File: src/rtl/ibis_blit_pkg.sv
// Shared types for the ibis blitter scheduler.
// Descriptor layout, FSM states, blitter latency, index-width helper.
package ibis_blit_pkg;

  localparam int BLIT_W = 10;
  localparam int IBIS_BLITTER_PIPE_DEPTH = 5;

  // First member is MSB: src_x sits at bit 0.
  typedef struct packed {
    logic [BLIT_W-1:0] height;
    logic [BLIT_W-1:0] width;
    logic [BLIT_W-1:0] dst_y;
    logic [BLIT_W-1:0] dst_x;
    logic [BLIT_W-1:0] src_y;
    logic [BLIT_W-1:0] src_x;
  } blit_desc_t;

  typedef enum logic [2:0] {
    S_IDLE,
    S_LOAD,
    S_SCAN,
    S_DRAIN,
    S_DONE
  } sched_state_e;

  function automatic int idx_w(input int n);
    return (n > 1) ? $clog2(n) : 1;
  endfunction

endpackage

File: src/rtl/ibis_blit_scheduler_if.sv
// Requester-side descriptor handshake bundle.
// req_valid/req_desc from requesters, req_ready back (one-hot or zero).
interface ibis_blit_scheduler_if
  import ibis_blit_pkg::*;
#(
  parameter int NUM_REQ = 2,
  parameter int WIDTH   = BLIT_W
);

  logic [NUM_REQ-1:0]         req_valid;
  logic [NUM_REQ-1:0]         req_ready;
  logic [NUM_REQ*6*WIDTH-1:0] req_desc;

  modport master (
    output req_valid,
    output req_desc,
    input  req_ready
  );

  modport slave (
    input  req_valid,
    input  req_desc,
    output req_ready
  );

endinterface

File: src/rtl/ibis_rr_arbiter.sv
// Round-robin arbiter: grants first req at/after ptr.
// Ports: clk, rst_n, req, advance -> gnt (one-hot), gnt_idx.
module ibis_rr_arbiter
  import ibis_blit_pkg::*;
#(
  parameter int NUM_REQ = 2
) (
  input  logic                        clk,
  input  logic                        rst_n,
  input  logic [NUM_REQ-1:0]          req,
  input  logic                        advance,
  output logic [NUM_REQ-1:0]          gnt,
  output logic [idx_w(NUM_REQ)-1:0]   gnt_idx
);

  localparam int IW = idx_w(NUM_REQ);

  logic [IW-1:0] ptr;
  logic [IW-1:0] sel_hi;
  logic [IW-1:0] sel_lo;
  logic          any_hi;

  // Descending scan leaves the lowest match in each selector.
  always_comb begin
    sel_hi = '0;
    sel_lo = '0;
    any_hi = 1'b0;
    for (int i = NUM_REQ - 1; i >= 0; i--) begin
      if (req[i] && (IW'(i) >= ptr)) begin
        sel_hi = IW'(i);
        any_hi = 1'b1;
      end
      if (req[i]) begin
        sel_lo = IW'(i);
      end
    end
  end

  assign gnt_idx = any_hi ? sel_hi : sel_lo;

  always_comb begin
    gnt = '0;
    for (int i = 0; i < NUM_REQ; i++) begin
      gnt[i] = (|req) && (gnt_idx == IW'(i));
    end
  end

  always_ff @(posedge clk or negedge rst_n) begin
    if (!rst_n) begin
      ptr <= '0;
    end else if (advance) begin
      if (gnt_idx == IW'(NUM_REQ - 1)) begin
        ptr <= '0;
      end else begin
        ptr <= gnt_idx + 1'b1;
      end
    end
  end

endmodule

File: src/rtl/ibis_blit_scheduler.sv
// Blit scheduler: RR grant, clip, raster scan, drain, done pulse.
// Ports: aclk/aresetn, req (slave if), blt_* config/scan, busy, done,
// done_id, pixel_count; IBIS_BLIT_SCHED_ABORT_EN adds abort/aborted.
module ibis_blit_scheduler
  import ibis_blit_pkg::*;
#(
  parameter int WIDTH      = BLIT_W,
  parameter int X_MAX      = 640,
  parameter int Y_MAX      = 480,
  parameter int NUM_REQ    = 2,
  parameter int PIPE_DEPTH = IBIS_BLITTER_PIPE_DEPTH
) (
  input  logic                      aclk,
  input  logic                      aresetn,
  ibis_blit_scheduler_if.slave      req,
  output logic                      blt_enable,
  output logic [WIDTH-1:0]          blt_x,
  output logic [WIDTH-1:0]          blt_y,
  output logic [WIDTH-1:0]          blt_x_src,
  output logic [WIDTH-1:0]          blt_y_src,
  output logic [WIDTH-1:0]          blt_x_dst,
  output logic [WIDTH-1:0]          blt_y_dst,
  output logic [WIDTH-1:0]          blt_width,
  output logic [WIDTH-1:0]          blt_height,
  input  logic                      blt_out_valid,
  output logic                      busy,
  output logic                      done,
  output logic [idx_w(NUM_REQ)-1:0] done_id,
  output logic [2*WIDTH-1:0]        pixel_count
`ifdef IBIS_BLIT_SCHED_ABORT_EN
  ,
  input  logic                      abort,
  output logic                      aborted
`endif
);

  localparam int IW = idx_w(NUM_REQ);
  localparam logic [WIDTH:0] XM = (WIDTH+1)'(X_MAX);
  localparam logic [WIDTH:0] YM = (WIDTH+1)'(Y_MAX);
  localparam logic [7:0] DRAIN_LAST = 8'(PIPE_DEPTH - 2);

  sched_state_e state;
  blit_desc_t   cur;
  logic [IW-1:0] cur_id;
  logic [IW-1:0] gnt_idx;
  logic [NUM_REQ-1:0] gnt;
  logic [WIDTH:0] sum_x, sum_y;
  logic [WIDTH:0] ex, ey, wx, wy;
  logic [WIDTH:0] ex_q, ey_q;
  logic [WIDTH:0] x_nxt, y_nxt;
  logic [7:0] drain_cnt;
  logic en_q;
  logic abrt_q;
  logic idle;
  logic adv;
  logic abort_now;
  logic unused_ok;

  assign idle = (state == S_IDLE);
  assign adv  = idle && (|req.req_valid);
  assign req.req_ready = idle ? gnt : '0;

  ibis_rr_arbiter #(
    .NUM_REQ (NUM_REQ)
  ) u_arb (
    .clk     (aclk),
    .rst_n   (aresetn),
    .req     (req.req_valid),
    .advance (adv),
    .gnt     (gnt),
    .gnt_idx (gnt_idx)
  );

`ifdef IBIS_BLIT_SCHED_ABORT_EN
  assign abort_now = abort;
  assign aborted   = done & abrt_q;
  assign unused_ok = blt_out_valid;
`else
  assign abort_now = 1'b0;
  assign unused_ok = blt_out_valid ^ abrt_q;
`endif

  // Abort squashes the pixel of the cycle it arrives in.
  assign blt_enable = en_q & ~abort_now;

  // Clip in WIDTH+1 bits so dst+size never wraps.
  assign sum_x = {1'b0, cur.dst_x} + {1'b0, cur.width};
  assign sum_y = {1'b0, cur.dst_y} + {1'b0, cur.height};
  assign ex = (sum_x > XM) ? XM : sum_x;
  assign ey = (sum_y > YM) ? YM : sum_y;
  assign wx = (ex > {1'b0, cur.dst_x}) ?
              ex - {1'b0, cur.dst_x} : '0;
  assign wy = (ey > {1'b0, cur.dst_y}) ?
              ey - {1'b0, cur.dst_y} : '0;

  assign x_nxt = {1'b0, blt_x} + 1'b1;
  assign y_nxt = {1'b0, blt_y} + 1'b1;

  always_ff @(posedge aclk or negedge aresetn) begin
    if (!aresetn) begin
      state       <= S_IDLE;
      cur         <= '0;
      cur_id      <= '0;
      ex_q        <= '0;
      ey_q        <= '0;
      drain_cnt   <= '0;
      en_q        <= 1'b0;
      abrt_q      <= 1'b0;
      busy        <= 1'b0;
      done        <= 1'b0;
      done_id     <= '0;
      pixel_count <= '0;
      blt_x       <= '0;
      blt_y       <= '0;
      blt_x_src   <= '0;
      blt_y_src   <= '0;
      blt_x_dst   <= '0;
      blt_y_dst   <= '0;
      blt_width   <= '0;
      blt_height  <= '0;
    end else begin
      unique case (state)
        S_IDLE: begin
          if (adv) begin
            cur <= blit_desc_t'(
              req.req_desc[int'(gnt_idx)*6*WIDTH +: 6*WIDTH]);
            cur_id      <= gnt_idx;
            busy        <= 1'b1;
            pixel_count <= '0;
            abrt_q      <= 1'b0;
            state       <= S_LOAD;
          end
        end
        S_LOAD: begin
          blt_x_src  <= cur.src_x;
          blt_y_src  <= cur.src_y;
          blt_x_dst  <= cur.dst_x;
          blt_y_dst  <= cur.dst_y;
          blt_width  <= wx[WIDTH-1:0];
          blt_height <= wy[WIDTH-1:0];
          blt_x      <= cur.dst_x;
          blt_y      <= cur.dst_y;
          ex_q       <= ex;
          ey_q       <= ey;
          if (abort_now) begin
            abrt_q    <= 1'b1;
            drain_cnt <= '0;
            state     <= S_DRAIN;
          end else if (wx == '0 || wy == '0) begin
            done    <= 1'b1;
            done_id <= cur_id;
            state   <= S_DONE;
          end else begin
            en_q  <= 1'b1;
            state <= S_SCAN;
          end
        end
        S_SCAN: begin
          if (abort_now) begin
            en_q      <= 1'b0;
            abrt_q    <= 1'b1;
            drain_cnt <= '0;
            state     <= S_DRAIN;
          end else begin
            pixel_count <= pixel_count + 1'b1;
            if (x_nxt != ex_q) begin
              blt_x <= x_nxt[WIDTH-1:0];
            end else if (y_nxt != ey_q) begin
              blt_x <= cur.dst_x;
              blt_y <= y_nxt[WIDTH-1:0];
            end else begin
              en_q      <= 1'b0;
              drain_cnt <= '0;
              state     <= S_DRAIN;
            end
          end
        end
        // DONE itself is the last of PIPE_DEPTH idle cycles.
        S_DRAIN: begin
          if (drain_cnt == DRAIN_LAST) begin
            done    <= 1'b1;
            done_id <= cur_id;
            state   <= S_DONE;
          end else begin
            drain_cnt <= drain_cnt + 1'b1;
          end
        end
        S_DONE: begin
          done  <= 1'b0;
          busy  <= 1'b0;
          state <= S_IDLE;
        end
        default: begin
          state <= S_IDLE;
        end
      endcase
    end
  end

endmodule

File: src/flat_wrapper.sv
// flat-port wrapper written by rule: the top's interface ports become plain ports
module ibis_blit_scheduler_flat import ibis_blit_pkg::*;
#(
  parameter int WIDTH      = BLIT_W,
  parameter int X_MAX      = 640,
  parameter int Y_MAX      = 480,
  parameter int NUM_REQ    = 2,
  parameter int PIPE_DEPTH = IBIS_BLITTER_PIPE_DEPTH
)
  (aclk, aresetn, blt_enable, blt_x, blt_y, blt_x_src, blt_y_src, blt_x_dst, blt_y_dst, blt_width, blt_height, blt_out_valid, busy, done, done_id, pixel_count, req_req_valid, req_req_desc, req_req_ready);
  ibis_blit_scheduler_if #(.NUM_REQ(NUM_REQ), .WIDTH(WIDTH)) req_i ();
  input  logic aclk;
  input  logic aresetn;
  output logic blt_enable;
  output logic [WIDTH-1:0] blt_x;
  output logic [WIDTH-1:0] blt_y;
  output logic [WIDTH-1:0] blt_x_src;
  output logic [WIDTH-1:0] blt_y_src;
  output logic [WIDTH-1:0] blt_x_dst;
  output logic [WIDTH-1:0] blt_y_dst;
  output logic [WIDTH-1:0] blt_width;
  output logic [WIDTH-1:0] blt_height;
  input  logic blt_out_valid;
  output logic busy;
  output logic done;
  output logic [idx_w(NUM_REQ)-1:0] done_id;
  output logic [2*WIDTH-1:0] pixel_count;
  input wire logic [$bits(req_i.req_valid)-1:0] req_req_valid;
  input wire logic [$bits(req_i.req_desc)-1:0] req_req_desc;
  output wire logic [$bits(req_i.req_ready)-1:0] req_req_ready;
  assign req_i.req_valid = req_req_valid;
  assign req_i.req_desc = req_req_desc;
  assign req_req_ready = req_i.req_ready;
  ibis_blit_scheduler #(.WIDTH(WIDTH), .X_MAX(X_MAX), .Y_MAX(Y_MAX), .NUM_REQ(NUM_REQ), .PIPE_DEPTH(PIPE_DEPTH)) u_core (.aclk(aclk), .aresetn(aresetn), .req(req_i), .blt_enable(blt_enable), .blt_x(blt_x), .blt_y(blt_y), .blt_x_src(blt_x_src), .blt_y_src(blt_y_src), .blt_x_dst(blt_x_dst), .blt_y_dst(blt_y_dst), .blt_width(blt_width), .blt_height(blt_height), .blt_out_valid(blt_out_valid), .busy(busy), .done(done), .done_id(done_id), .pixel_count(pixel_count));
endmodule
File: config.mk
export PLATFORM = asap7
export DESIGN_NAME = ibis_blit_scheduler_flat
export DESIGN_NICKNAME = d
export VERILOG_FILES = /design/src/rtl/ibis_blit_pkg.sv /design/src/rtl/ibis_blit_scheduler_if.sv /design/src/rtl/ibis_rr_arbiter.sv /design/src/rtl/ibis_blit_scheduler.sv /design/src/flat_wrapper.sv
export SDC_FILE = /design/constraint.sdc
export NUM_CORES = 1
export LEC_CHECK = 0
export BUFFER_PORTS_ARGS = -buffer_cell BUFx4_ASAP7_75t_R
export CORE_UTILIZATION = 29
export CORNER = BC
export DETAILED_ROUTE_END_ITERATION = 10
export PLACE_DENSITY_LB_ADDON = 0.3
export RECOVER_POWER = 50
export SLEW_MARGIN = 20
export SYNTH_ARGS = -nofsm -noshare
export SYNTH_HDL_FRONTEND = slang
export SYNTH_SLANG_ARGS = --single-unit
File: constraint.sdc
# times in ps, capacitances in fF
create_clock -name aclk -period 605 [get_ports aclk]
set_clock_uncertainty 15 [all_clocks]
set_input_delay 60.5 -clock aclk [delete_from_list [all_inputs] [get_ports aclk]]
set_output_delay 60.5 -clock aclk [all_outputs]
set_load 2 [all_outputs]
-- Word-level counts from Yosys, hierarchy flattened
Cells that the tools add are included.
- register bits: 199
- latch bits: 0
- memory bits (writable): 0
- ROM bits: 0
- memories: 0
- add/sub/neg operators: 9
- multipliers: 2
- divide/modulo/power cells: 0
- $lt $le $gt $ge: 5
- equal/unequal tests: 16
- shifts and indexed selects: 1
- mux-type cells: 41
- bitwise gates (word level): 1
- reduce and logical (&&, ||, !) cells: 25
- operators by type and width (cell ; count):
    $shiftx A120 B32 Y60 ; 1
    $mux W11 ; 4
    $mux W10 ; 4
    $pmux W10 S2 ; 2
    $pmux W20 S2 ; 1
    $mul A31 B4 Y30 const B ; 1
    $mux W8 ; 3
    $add A10 B1 Y11 const B ; 2
    $add A10 B10 Y11 ; 2
    $gt A11 B10 Y1 ; 2
    $logic_not A11 Y1 ; 2
    $ne A11 B11 Y1 ; 2
    $sub A11 B10 Y11 ; 2
    $add A20 B1 Y20 const B ; 1
    $mux W20 ; 1
    $pmux W8 S2 ; 1
    $mux W3 ; 5
    $mux W1 ; 14
    $pmux W3 S4 ; 1
    $reduce_and A4 Y1 ; 3
    $gt A11 B10 Y1 const B ; 1
    $gt A11 B9 Y1 const B ; 1
    $ne A2 B2 Y1 const B ; 5
    $reduce_bool A2 Y1 ; 5
    other kinds (21) ; 34

-- Logic depth before layout (Yosys ltp)
Gate-level depths: netlist of the first run.
- depth after elaboration: 9
- mapped depth: 24

-- By module
From an unflattened synthesis of the first run, not the netlist that was laid out.
- cells, all modules: 1400
- area total of the unflattened synthesis: 188.053 sq um
- by module, submodules not included (module ; times used ; cells an instance ; area each (sq um)):
    ibis_blit_scheduler ; 1 ; 1390 ; 186.784
    ibis_rr_arbiter ; 1 ; 10 ; 1.268

-- Least setup slack after synthesis of the first run
Ideal clock, no wire load.
- path kind: register to register
- start point: reg u_core.cur[31] (netlist bit)
- end point: reg u_core.blt_height[8]
- setup time: 15.6 ps
- arrival time: 519.0 ps
- data required time: 574.4 ps
- path slack: 55.4 ps
- stages on the path, launching flop included: 23
- buffers on the path: 1
- clock period less this slack: 549.6 ps
- path through: DFFASRHQNx1 > INVx1 > FAx1 > INVx1 > FAx1 > XOR2x2 > XNOR2x2 > OA211x2 > OR4x1 > OA31x2 > BUFx6f > NAND2x1 > FAx1 > AND3x1 > AO21x1 > AND2x2 > AO221x1 > AO221x1 > AND3x1 > MAJx2 > OA21x2 > XNOR2x2 > OAI22x1
- cells in the longest elaborated chain, start to end: 5
- elaborated cells on any way between the ends: 6
- those cells by class: add/sub (2); order compare (2); mux (2)
- RTL lines (element ; line ; text):
    start, declared ; ibis_blit_scheduler.sv:43 ; blit_desc_t cur;
    start signal, assigned ; ibis_blit_scheduler.sv:125 ; cur <= blit_desc_t'(
    $add A10 B10 Y11 ; ibis_blit_scheduler.sv:88 ; assign sum_y = {1'b0, cur.dst_y} + {1'b0, cur.height};
    $gt A11 B9 Y1 ; ibis_blit_scheduler.sv:90 ; assign ey = (sum_y > YM) ? YM : sum_y;
    $mux W11 ; ibis_blit_scheduler.sv:90 ;
    $sub A11 B10 Y11 / $gt A11 B10 Y1 (equally long branches) ; ibis_blit_scheduler.sv:94, ibis_blit_scheduler.sv:93 ;
    $mux W11 (*) ; ibis_blit_scheduler.sv:93 ; assign wy = (ey > {1'b0, cur.dst_y}) ?
    end signal, assigned ; ibis_blit_scheduler.sv:140 ; blt_height <= wy[WIDTH-1:0];
    end, declared ; ibis_blit_scheduler.sv:24 ; output logic [WIDTH-1:0] blt_height,
Every way passes the cells marked *; elsewhere a longest branch is shown, timed or not.
A chain may end at the register's enable or synchronous reset.

-- Worst setup path after layout of the first run
- start point: reg u_core.cur[50] (netlist bit)
- end point: reg u_core.blt_height[8]
- cells in the longest elaborated chain, start to end: 5
- elaborated cells on any way between the ends: 6
- those cells by class: add/sub (2); order compare (2); mux (2)
- RTL lines (element ; line):
    $add A10 B10 Y11 (*) ; ibis_blit_scheduler.sv:88
    $gt A11 B9 Y1 ; ibis_blit_scheduler.sv:90
    $mux W11 (*) ; ibis_blit_scheduler.sv:90
    $sub A11 B10 Y11 / $gt A11 B10 Y1 (equally long branches) ; ibis_blit_scheduler.sv:94, ibis_blit_scheduler.sv:93
    $mux W11 (*) ; ibis_blit_scheduler.sv:93
Marks and branches as above.

==> results of run 1 <==
-- cell families after synthesis --
kind of cell / count (synthesis)
xor gates and xnor gates: 74
adders and majority gates: 18
DFF: 195
and+or+nand+nor: 305
other: 2
buffers and inverters: 289
AOI/OAI and AO/OA: 374
-- metal layers --
layer  track usage, %  part of all wire, %  vias to the layer above
M1                  -                    -                     5018
M2               17.8                   38                     7778
M3               14.8                   47                      757
M4               2.88                  9.3                      190
M5               3.08                  5.6                        2
M6                  0                    0                        2
M7                  0                    0                        -
-- layout by cell type (no fill, tap or decap), types with 3 or more instances in the layout --
cell type,n
DFFASRHQNx1,195
AOI211x1,5
OA22x2,4
AOI21x1,22
NOR3x1,3
OA31x2,4
NAND2x1,67
AO222x2,61
BUFx4,227
AND4x1,12
BUFx3,8
OAI22x1,14
OAI21x1,26
AOI22x1,5
AND2x2,42
INVx4,3
OA211x2,18
BUFx2,56
NOR2x1,35
TIEHIx1,195
INVx5,6
AO221x1,7
XNOR2x2,57
AO32x1,11
MAJx2,13
AO21x1,90
BUFx16f,16
AO22x1,16
INVx1,208
OR3x1,44
OA21x2,77
XOR2x2,17
AO211x2,5
AOI221x1,3
AND3x1,48
OR2x2,21
OR4x1,18
OR5x1,7
FAx1,5
-- state kept, by name, indices dropped and copies added (netlist names), 3 cells and up --
name / cells
u_core.cur: 60
u_core.pixel_count: 20
u_core.blt_width: 10
u_core.blt_x: 10
u_core.blt_x_dst: 10
u_core.blt_x_src: 10
u_core.blt_y: 10
u_core.blt_y_dst: 10
u_core.blt_y_src: 10
u_core.ex_q: 10
u_core.blt_height: 9
u_core.ey_q: 9
u_core.drain_cnt: 8
u_core.state: 3
-- worst max-delay path by stage --
stage | from | end | slack (ps) | cells past startpoint
detailed placement | u_core.cur[50]$_DFFE_PN0P_ | u_core.blt_height[8]$_DFFE_PN0P_ | 45 | 22
CTS | u_core.cur[50]$_DFFE_PN0P_ | u_core.blt_height[8]$_DFFE_PN0P_ | 40 | 21
global route | u_core.cur[50]$_DFFE_PN0P_ | u_core.blt_height[8]$_DFFE_PN0P_ | 26 | 21
global placement | u_core.cur[50]$_DFFE_PN0P_ | u_core.blt_height[8]$_DFFE_PN0P_ | 45 | 22
floorplan | u_core.cur[31]$_DFFE_PN0P_ | u_core.blt_height[8]$_DFFE_PN0P_ | 55 | 22
finish | u_core.cur[50]$_DFFE_PN0P_ | u_core.blt_height[8]$_DFFE_PN0P_ | 40 | 21
-- cell type report --
class | count | area [sq um] | area share [%]
Clock inverter | 14 | 2.29 | 1.03
Timing Repair Buffer | 291 | 27.9 | 12.6
Inverter | 209 | 9.16 | 4.13
Tap cell | 182 | 5.31 | 2.40
Clock buffer | 18 | 5.48 | 2.47
Sequential cell | 195 | 73.9 | 33.4
Multi-Input combinational cell | 771 | 88.9 | 40.1
Tie cell | 196 | 8.57 | 3.87
-- power groups by stage --
stage	combinational, mW	sequential [mW]	clock (mW)
finish	2.99	0.996	0.508
global route	3.12	1.01	0.532
CTS	2.99	0.998	0.516
detailed placement	2.98	1.01	0
global placement	2.97	1.01	0
floorplan	2.64	0.902	0
-- stage by stage --
stage | util (%) | instance area [sq um]
floorplan | - | 187
global placement | 34.6 | 210
detailed placement | 34.6 | 210
CTS | 36.2 | 220
global route | 36.5 | 222
finish | 36.5 | 222
-- cell usage after synthesis, types with 22 or more instances --
| cell | n | area share (%) |
|---|---|---|
| OR3x1 | 44 | 2.2 |
| AO222x2 | 61 | 6.0 |
| BUFx2 | 70 | 2.9 |
| NOR2x1 | 36 | 1.8 |
| NAND2x1 | 67 | 3.3 |
| AND2x2 | 42 | 2.1 |
| AOI21x1 | 22 | 1.4 |
| AO21x1 | 90 | 4.4 |
| XNOR2x2 | 57 | 5.1 |
| AND3x1 | 49 | 2.4 |
| OA21x2 | 77 | 4.4 |
| INVx1 | 208 | 5.1 |
| OAI21x1 | 26 | 1.7 |
| DFFASRHQNx1 | 195 | 41 |
-- timing repair --
action                                 in CTS  in global routing
setup buffers                               0                  0
hold buffers                               32                 20
endpoints found under the hold margin      37                 26
==> summary.md, run 1 <==
| Metric | Value |
|---|---|
| R2R Path Start | `u_core.cur[50]$_DFFE_PN0P_` |
| Fraction of layout cells with a size suffix above 1 | `between 30% and 40%` |
| Final worst slack | `39.8 ps` |
| Worst Setup End Kind | `flip-flop` |
| Seq pwr share | `~22%` |
| Largest stage delay, worst path | `a little under 70 ps` |
| Worst skew pair latency | `~67 ps` |
| WL M2 | `1760 microns` |
| Worst EP arrival | `between 500 and 600 ps` |
| Bufs and invs on worst path | `1` |
| Post-Place Worst Slack | `44.8 ps` |
| Avg Cell Area, Syn | `approximately 0.14 sq um` |
| Rows | `91` |
| First-pass GRT wire length | `between 6000 and 7000 microns` |
| Outcome | `finished, violations left` |
| Clock-pin transition on the worst setup and hold timing paths | `around 12 ps` |
| Min Tclk post-route | `between 500 and 600 ps` |
| XOR/XNOR Fraction of Synth Area | `roughly 6.7%` |
| Cell breakdown of the critical path | `NOR2x1, FAx1, INVx1, FAx1, AND3x1, OA211x2, OR4x1, OA31x2, AND2x2, NOR2x1, FAx1, AND3x1, AO21x1, AND2x2, AO221x1, AO221x1, AND3x1, MAJx2, OA21x2, XNOR2x2, OAI22x1` |
| Post-Syn Area | `178 sq um` |
| Count of input and output buffers | `around 230` |
| Sw Ratio | `about 41%` |
| FMAX | `1770 MHz` |
| Post-detail-place hpwl | `approximately 3500 microns` |
| Worst IR drop on VDD | `around 6.5 mV` |
| GR Util All Layers | `7.81%` |
| Starting Density | `29.3%` |
| Fill count | `slightly below 3000` |
| Worst R2R Setup Slack | `around 40 ps` |
| Failing checks | `max-slew violations` |
| Worst-path fanout max | `11` |
| Sequential share of the synthesized area | `between 40% and 50%` |
| P_int | `between 2 and 3 mW` |
| Hold Crit Start | `req_req_desc[20]` |
| GPL Wtd Cong | `0.559` |
| CTS tree | `built` |
| Hold Path Class | `primary input to flip-flop` |
| Post-synthesis cell count | `1257` |
| Hold WS | `3.78 ps` |
| CTS Buf Count | `17` |
| Top FF cell, synth | `DFFASRHQNx1` |
| Clock Sinks | `a little under 200` |
| Power density over the cells | `~20000 mW/mm^2` |
| Hold Path Depth | `2` |
| Post-synthesis simple-gate area fraction | `15.6%` |
| Compound-Gate Fraction of Synth Area | `a little over a quarter` |
| DP Cell Count | `roughly 1800` |
| Yosys warns | `1` |
| DRT iter0 DRCs | `a little under 400` |
| Yosys reg bits | `roughly 200` |
| Post-route ant nets | `0` |
| Core region area | `608 sq um` |
| Post-synthesis adder-cell area fraction | `under 10%` |
| Synth-to-Final Area Change | `24.3%` |
| Critical path launch point type | `flip-flop` |
| Net switching power | `around 1.9 mW` |
| Io pins | `231` |
| Die H | `26.8 microns` |
| Routed length on M3 | `2190 microns` |
| Routed WL per cell | `about 2.5 microns` |
| Leak pwr | `114 nW` |
| Setup CP Type | `flip-flop to flip-flop` |
| Cell family with most CP delay | `simple AND/OR/NAND/NOR gates` |
| M4 WL post-DR | `approximately 430 microns` |
| Worst Hold End | `u_core.cur[20]$_DFFE_PN0P_` |
| Share of flip-flops with an asynchronous set or reset | `100%` |
| Vias in the first global route | `between 10000 and 15000` |
| Synth cell types | `47` |
| Router iterations before antenna repair | `4` |
| Maximum clock path buffer count | `2` |
| Final WL | `approximately 4600 microns` |
| Tot Pwr | `around 4.5 mW` |
| TNS Setup | `0 ps` |
| Post-CTS sizing | `0` |
| MaxCap Viol Count | `0` |
| Die width | `26.8 microns` |
| Period utilization | `between 90 and 100%` |
| Largest family of logic cells by synthesized area | `compound AO/OA/AOI/OAI gates` |
| Largest net degree at the start of global routing | `between 100 and 150` |
| R2R depth | `21` |
| Worst reg2reg endpoint | `u_core.blt_height[8]$_DFFE_PN0P_` |
| # nets final | `roughly 1800` |
| Final Hold Viols | `0` |
| Clock root buffer | `BUFx8` |
| Vias | `roughly 14000` |
| Slew Limit Fails | `15` |
| Vias per cell | `approximately 7.3` |
| Worst Max-Slew Pin Slew | `about 320 ps` |
| Final setup fails | `0` |
| Die area | `a little over 700 sq um` |
| Crit-path slowest cell | `FAx1` |
| Relative slew slack | `-1.43%` |
| DRC | `0` |
| Combinational share of power | `about 67%` |
| RSZ-0062 raised after global routing | `no` |
| Worst path required time | `roughly 630 ps` |
| Clk pwr share | `11.3%` |
| Overflow after GRT | `0` |
| Ant diodes | `0` |
| Final std cells w/o fill | `approximately 1900` |
| CTS H-tree depth | `4` |
(Power assumes the default switching activity.)
==> inputs of run 2 (changes only) <==
--- a/config.mk
+++ b/config.mk
@@ -15,3 +15,4 @@
 export SYNTH_ARGS = -nofsm -noshare
 export SYNTH_HDL_FRONTEND = slang
 export SYNTH_SLANG_ARGS = --single-unit
+export TNS_END_PERCENT = 50
==> constraint.sdc (replaced) <==
# times in ps, capacitances in fF
create_clock -name aclk -period 540 [get_ports aclk]
set_clock_uncertainty 15 [all_clocks]
set_input_delay 54 -clock aclk [delete_from_list [all_inputs] [get_ports aclk]]
set_output_delay 54 -clock aclk [all_outputs]
set_load 2 [all_outputs]
==> run 2 against run 1 <==
Global-route usage up 0.10 points. Utilization up 1.1 points. Sequential power up 8%. Register-to-register slack worse by 27 ps. Sequential cell count unchanged. Total power up 16%. Wire length up 1.6%. The flow now finishes without violations. Critical endpoint unchanged. Setup slack worse by 27 ps. Sequential share of layout area down 1.0 points. Final area up 3.1%.
==> summary.md, run 2 (synthesis gave the netlist of run 1 again) <==
| Metric | Value |
|---|---|
| Largest net degree at the start of global routing | `104 (+2.0%)` |
| Maximum clock path buffer count | `2 (unchanged)` |
| Placement Cell Area | `212 sq um (+0.78%)` |
| RSZ-0062 raised after global routing | `no` |
| Rows | `91 (unchanged)` |
| Die width | `26.8 microns (unchanged)` |
| Clock Sinks | `195 (unchanged)` |
| Final WL | `4720 microns (+1.6%)` |
| Clock root buffer | `BUFx8` |
| Vias in the first global route | `12800 (+4.2%)` |
| CTS H-tree depth | `4 (unchanged)` |
| Commonest non-fill, non-tap cell in the layout | `BUFx4` |
| Relative slew slack | `24.1% (+26 points)` |
| R2R depth | `23 (+9.5%)` |
| Outcome | `completed` |
| DRC | `0 (unchanged)` |
| Hold Path Class | `primary input to async pin` |
| Post-route ant nets | `0 (unchanged)` |
| Slew Limit Fails | `0 (-15)` |
| Worst skew pair latency | `63 ps (-4 ps)` |
| CTS tree | `built` |
| MaxCap Viol Count | `0 (unchanged)` |
| Clock-pin transition on the worst setup and hold timing paths | `11 ps (about the same)` |
| Worst R2R Setup Slack | `13 ps (-27 ps)` |
| R2R Path Start | `u_core.cur[30]$_DFFE_PN0P_` |
| Vias per cell | `7.17 (-2.1%)` |
| TNS Setup | `0 ps (unchanged)` |
| Io pins | `231 (unchanged)` |
| Max reg flops | `60 (unchanged)` |
| Count of input and output buffers | `228 (unchanged)` |
| Post-detail-place hpwl | `3520 microns (+0.99%)` |
| Ant diodes | `0 (unchanged)` |
| Vias | `14200 (+3.0%)` |
| Worst EP arrival | `555 ps (-39 ps)` |
| CTS Buf Count | `17 (unchanged)` |
| GR Util All Layers | `7.91% (+0.10 points)` |
| Worst-path fanout max | `6 (-5)` |
| Routed WL per cell | `2.39 microns (-3.4%)` |
| Worst path required time | `569 ps (-65 ps)` |
| Min Tclk post-route | `527 ps (-38.3 ps)` |
| Period utilization | `97.6% (+4.1 points)` |
| Fraction of layout cells with a size suffix above 1 | `41.9% (+3.3 points)` |
| Die area | `718 sq um (unchanged)` |
| Power density over the cells | `22900 mW/mm^2 (+13%)` |
| Router iterations before antenna repair | `4 (unchanged)` |
| GPL Wtd Cong | `0.557 (-0.34%)` |
| First-pass GRT wire length | `7030 microns (+1.8%)` |
| Core region area | `608 sq um (unchanged)` |
| Top flop regs | `u_core.cur x60, u_core.pixel_count x20` |
| Die H | `26.8 microns (unchanged)` |
| Synth-to-Final Area Change | `28.2%` |
| Overflow after GRT | `0 (unchanged)` |
| Leak pwr | `120 nW (+4.6%)` |
| Worst Max-Slew Pin Slew | `243 ps (-81.8 ps)` |
| FMAX | `1900 MHz (+7.3%)` |
| DP Cell Count | `1809 (+1.0%)` |
| Starting Density | `29.3% (unchanged)` |
| Design area | `228 sq um (+3.1%)` |
| DRT iter0 DRCs | `318 (-20%)` |
| # nets final | `1908 (+5.4%)` |
| Final Hold Viols | `0 (unchanged)` |
| Worst IR drop on VDD | `6.47 mV (-1.1%)` |
| Worst Setup End Kind | `flip-flop` |
| Largest Register | `u_core.cur` |
| Final std cells w/o fill | `1973 (+5.2%)` |
| Setup CP Type | `flip-flop to flip-flop` |
| Critical path launch point type | `flip-flop` |
| Commonest non-fill, non-tap cells in the layout | `227 x BUFx4, 207 x INVx1, 195 x DFFASRHQNx1, 195 x TIEHIx1, 130 x BUFx2` |
| Final setup fails | `0 (unchanged)` |
| Worst reg2reg endpoint | `u_core.blt_height[8]$_DFFE_PN0P_` |
run 2: cell types whose count changed in the layout (fill, tap and decap cells not counted), sizes merged:
| cell | delta |
|---|---|
| BUF | +102 |
| INV | -1 |
| CKINVDC | -4 |
run 2: worst max-delay path, stage by stage, from the launching register on:
cell	delay, ps
DFFASRHQNx1	44
NOR2x1	15
FAx1	22
INVx1	14
FAx1	24
BUFx3	19
OAI21x1	10
AO221x1	31
AOI221x1	17
OR2x2	19
OA31x2	27
AND2x2	21
NOR2x1	12
FAx1	31
AND3x1	23
AO21x1	16
AND2x2	17
AO221x1	17
AO221x1	18
AND3x1	23
MAJx2	19
OA21x2	15
XNOR2x2	25
OAI22x1	10
run 2: layout make-up:
| cell class | instances | area (sq um) |
|---|---|---|
| Tie cell | 196 | 8.57 |
| Clock inverter | 9 | 0.831 |
| Tap cell | 182 | 5.31 |
| Fill cell | 2914 | 379 |
| Sequential cell | 195 | 73.9 |
| Clock buffer | 23 | 6.21 |
| Timing Repair Buffer | 388 | 35.6 |
| Inverter | 209 | 9.17 |
| Multi-Input combinational cell | 771 | 88.8 |
run 2: how the worst max path moves through the flow:
stage	startpoint	cells past startpoint	slack, ps	to
finish	u_core.cur[30]$_DFFE_PN0P_	23	13	u_core.blt_height[8]$_DFFE_PN0P_
global route	u_core.cur[50]$_DFFE_PN0P_	23	1	u_core.blt_height[8]$_DFFE_PN0P_
CTS	u_core.cur[30]$_DFFE_PN0P_	22	0.6	u_core.blt_height[8]$_DFFE_PN0P_
detailed placement	u_core.cur[30]$_DFFE_PN0P_	22	4	u_core.blt_height[8]$_DFFE_PN0P_
global placement	u_core.cur[30]$_DFFE_PN0P_	22	7	u_core.blt_height[8]$_DFFE_PN0P_
floorplan	u_core.cur[31]$_DFFE_PN0P_	22	4	u_core.blt_height[8]$_DFFE_PN0P_
run 2: repair_timing:
item | in CTS | in global routing
hold endpoints to repair | 60 | 30
hold buffers | 120 | 3
pin swaps | 1 | 7
gates cloned | 0 | 0
gates resized for setup | 0 | 0
setup buffers | 0 | 6
setup endpoints to repair | 1 | 1
run 2: power breakdown:
part / internal (mW) / total [mW] / switching (mW)
registers: 0.852 / 1.08 / 0.232
logic: 1.92 / 3.57 / 1.65
clock network: 0.336 / 0.572 / 0.236
total: 3.11 / 5.23 / 2.12
run 2: routing by layer:
layer / global-route usage [%] / share of wire, % / up-vias / routed length [microns]
M4: 2.64 / 8.9 / 173 / 419
M1: - / - / 5212 / -
M7: 0 / 0 / - / 0
M5: 2.42 / 4.6 / 0 / 215
M6: 0 / 0 / 0 / 0
M3: 15.4 / 48 / 784 / 2260
M2: 18.4 / 39 / 7985 / 1820
run 2: through the flow:
step / utilization [%] / hold WS, ps / setup slack, ps / total power, mW
after CTS: 37.4 / 0.778 / 0.647 / 5.22
after detailed placement: 34.8 / 23.8 / 3.71 / 4.52
after global routing: 37.6 / 5.41 / 1.45 / 5.42
after floorplan: - / 21.9 / 3.90 / 3.97
after global placement: 34.8 / 23.5 / 7.39 / 4.50
final: 37.6 / 8.15 / 13.2 / 5.23
==> inputs of run 3 (changes only) <==
--- a/config.mk
+++ b/config.mk
@@ -5,12 +5,12 @@
 export SDC_FILE = /design/constraint.sdc
 export NUM_CORES = 1
 export LEC_CHECK = 0
+export ABC_AREA = 1
 export BUFFER_PORTS_ARGS = -buffer_cell BUFx4_ASAP7_75t_R
 export CORE_UTILIZATION = 29
 export CORNER = BC
 export DETAILED_ROUTE_END_ITERATION = 10
 export PLACE_DENSITY_LB_ADDON = 0.3
-export RECOVER_POWER = 50
 export SLEW_MARGIN = 20
 export SYNTH_ARGS = -nofsm -noshare
 export SYNTH_HDL_FRONTEND = slang
==> run 3 against run 2 <==
Global-route usage down 0.34 points. Total power is 6.3% lower. Sequential power barely moved. Worst hold slack got worse by 6.0 ps. Clock power up 2%. Final cell count grew 1.9%. Die area is 1.4% lower. Area after synthesis down 1.5%. Maximum frequency rose by 7.9%. Non-clock buffer count down 6. Synthesized cell count up 2.0%. Utilization grew 0.68 points.
==> summary.md, run 3 <==
| Metric | Value |
|---|---|
| Outcome | `completed` |
| FMAX | `2050 MHz (+7.9%)` |
| Period utilization | `90.4% (-7.2 points)` |
| Largest Register | `u_core.cur` |
| Sw Ratio | `44.9% (+4.4 points)` |
| Crit-path slowest cell | `DFFASRHQNx1` |
| Final Hold Viols | `0 (unchanged)` |
| CTS H-tree depth | `4 (unchanged)` |
| Post-route ant nets | `0 (unchanged)` |
| Synth-to-Final Area Change | `30.1%` |
| Bufs and invs on worst path | `4 (+2)` |
| GPL Wtd Cong | `0.559 (+0.29%)` |
| Clock Sinks | `195 (unchanged)` |
| Top FF cell, synth | `DFFASRHQNx1` |
| Hold Path Class | `primary input to async pin` |
| Yosys reg bits | `195 (unchanged)` |
| Worst EP arrival | `521 ps (-35 ps)` |
| Overflow after GRT | `0 (unchanged)` |
| Die area | `708 sq um (-1.4%)` |
| Share of flip-flops with an asynchronous set or reset | `100% (unchanged)` |
| Top-count cell post-synth | `NOR2x1` |
| Largest net degree at the start of global routing | `78 (-25%)` |
| Slew Limit Fails | `0 (unchanged)` |
| Vias | `13000 (-8.1%)` |
| Clk pwr share | `11.9% (+1.0 points)` |
| Relative slew slack | `42.0% (+18 points)` |
| Worst Max-Slew Pin Slew | `186 ps (-57.1 ps)` |
| Clock root buffer | `BUFx8` |
| Avg Cell Area, Syn | `0.137 sq um (-3.4%)` |
| Max reg flops | `60 (unchanged)` |
| Critical path launch point type | `flip-flop` |
| Commonest cells in the netlist | `235 x NOR2x1, 211 x INVx1, 195 x DFFASRHQNx1` |
| Post-detail-place hpwl | `3360 microns (-4.5%)` |
| Final WL | `4360 microns (-7.6%)` |
| Routed WL per cell | `2.17 microns (-9.3%)` |
| Area leader, netlist | `DFFASRHQNx1` |
| CTS Buf Count | `17 (unchanged)` |
| Combinational share of power | `65.9% (-2.4 points)` |
| Router iterations before antenna repair | `4 (unchanged)` |
| Final setup fails | `0 (unchanged)` |
| Worst-path fanout max | `6 (unchanged)` |
| Fraction of layout cells with a size suffix above 1 | `31.4% (-11 points)` |
| Seq pwr share | `22.2% (+1.5 points)` |
| Synth top area share | `42.1% (+0.62 points)` |
| Core region area | `597 sq um (-1.7%)` |
| Min Tclk post-route | `488 ps (-38.8 ps)` |
| Largest cells by area after synthesis | `DFFASRHQNx1 42%, NOR2x1 12%, XOR2x2 6.0%, AO221x1 5.8%, AO21x1 5.7%` |
| Top flop regs | `u_core.cur x60, u_core.pixel_count x20` |
| Setup CP Type | `flip-flop to flip-flop` |
| Count of input and output buffers | `228 (unchanged)` |
| P_int | `2.70 mW (-13%)` |
| Die width | `26.6 microns (-0.68%)` |
| Tot Pwr | `4.90 mW (-6.3%)` |
| GR Util All Layers | `7.57% (-0.34 points)` |
| Fill count | `2840 (-2.5%)` |
| TNS Setup | `0 ps (unchanged)` |
| Cell breakdown of the critical path | `INVx1, FAx1, INVx1, FAx1, INVx1, AO221x1, NAND2x1, INVx1, AOI21x1, XOR2x2, OAI21x1, NAND2x1, NAND2x1, FAx1, NAND2x1, AOI21x1, AO21x1, XOR2x2, AO22x1` |
| Vias per cell | `6.47 (-9.8%)` |
| Worst Setup End Kind | `flip-flop` |
| Post-CTS Repair Setup Buffers | `0 (unchanged)` |
| RSZ-0062 raised after global routing | `no` |
| Maximum clock path buffer count | `2 (unchanged)` |
| Vias in the first global route | `12100 (-5.4%)` |
| First-pass GRT wire length | `6640 microns (-5.5%)` |
| Synth cell types | `37 (-21%)` |
| Power density over the cells | `21500 mW/mm^2 (-6.3%)` |
| Clock-pin transition on the worst setup and hold timing paths | `14 ps (+2 ps)` |
| # nets final | `1947 (+2.0%)` |
| Die H | `26.6 microns (-0.68%)` |
| Ant diodes | `0 (unchanged)` |
| Worst R2R Setup Slack | `52 ps (+39 ps)` |
| Worst path required time | `573 ps (+4 ps)` |
| Core Util, Final | `38.3% (+0.68 points)` |
| Cell family with most CP delay | `compound AO/OA/AOI/OAI gates` |
| CTS tree | `built` |
| Commonest non-fill, non-tap cell in the layout | `NOR2x1` |
| Worst IR drop on VDD | `6.25 mV (-3.4%)` |
| MaxCap Viol Count | `0 (unchanged)` |
| Post-synthesis cell count | `1282 (+2.0%)` |
| Leak pwr | `114 nW (-4.9%)` |
| DRC | `0 (unchanged)` |
| Commonest non-fill, non-tap cells in the layout | `234 x NOR2x1, 228 x BUFx4, 210 x INVx1, 195 x DFFASRHQNx1, 195 x TIEHIx1` |
| Net switching power | `2.20 mW (+4.0%)` |
| Yosys warns | `1 (unchanged)` |
| Worst skew pair latency | `65 ps (+2 ps)` |
| Largest stage delay, worst path | `58 ps (+14 ps)` |
| DRT iter0 DRCs | `343 (+7.9%)` |
| Io pins | `231 (unchanged)` |
| Post-Syn Area | `176 sq um (-1.5%)` |
| Rows | `90 (-1.1%)` |
| Starting Density | `29.4% (+0.084 points)` |
| Sequential share of the synthesized area | `42.1% (+0.62 points)` |
[run 3: area by class of cell]
type                    count  area (sq um)  area share, %
clock buffers              17          5.31           2.32
tie cells                 196          8.57           3.75
multi-input cells         811          87.5           38.3
repair buffers            382          34.8           15.3
flip-flops and latches    195          73.9           32.4
inverters                 214          9.42           4.12
well taps                 180          5.25           2.30
clock inverters            15          3.63           1.59
[run 3: metrics by stage]
stage | cell area [sq um] | setup slack [ps] | std cells | hold slack [ps]
after floorplan | 184 | 93.7 | 1476 | 21.9
after global placement | 209 | 60.3 | 1836 | 22.8
after detailed placement | 209 | 58.2 | 1836 | 23.5
after CTS | 228 | 53.8 | 2010 | 0.181
after global routing | 228 | 31.7 | 2010 | 2.09
final | 228 | 51.9 | 2010 | 2.16
[run 3: power groups by stage]
| stage | Clock [mW] | Sequential, mW | Combinational [mW] |
|---|---|---|---|
| after floorplan | 0 | 1.01 | 2.71 |
| after global placement | 0 | 1.10 | 3.09 |
| after detailed placement | 0 | 1.10 | 3.10 |
| after CTS | 0.593 | 1.09 | 3.25 |
| after global routing | 0.610 | 1.11 | 3.39 |
| final | 0.581 | 1.09 | 3.23 |
[run 3: worst paths after layout]
kind | from | depth (start not counted) | end
setup / recovery | u_core.cur[31]$_DFFE_PN0P_ | 19 | u_core.blt_height[6]$_DFFE_PN0P_
hold / removal | aresetn | 2 | u_core.blt_y_src[4]$_DFFE_PN0P_
setup reg to reg | u_core.cur[31]$_DFFE_PN0P_ | 19 | u_core.blt_height[6]$_DFFE_PN0P_
hold reg to reg | u_core.cur_id$_DFFE_PN0P_ | 1 | u_core.done_id$_DFFE_PN0P_
max in group asynchronous | aresetn | 3 | u_core.pixel_count[3]$_DFFE_PN0P_
min in group aclk | req_req_desc[74] | 3 | u_core.cur[14]$_DFFE_PN0P_
[run 3: timing repair]
action | CTS | global route
hold buffers | 142 | 0
gates resized for setup | 0 | 0
hold endpoints to repair | 66 | 0
[run 3: cells by family after synthesis]
logic type	share of synthesized area (%)
other	0.0498
buffers and inverters	8.04
and+or+nand+nor	20.9
xor gates and xnor gates	7.68
adders and majority gates	1.10
AOI/OAI and AO/OA	20.2
DFF	42.1
[run 3: metal layers]
metal	wire [microns]	share of wire [%]	track usage, %	vias up
M3	1840	42	13.0	733
M1	-	-	-	5004
M2	1900	44	18.8	7176
M7	0	0	0	-
M4	511	12	4.06	90
M5	105	2.4	1.69	0
M6	0	0	0	0
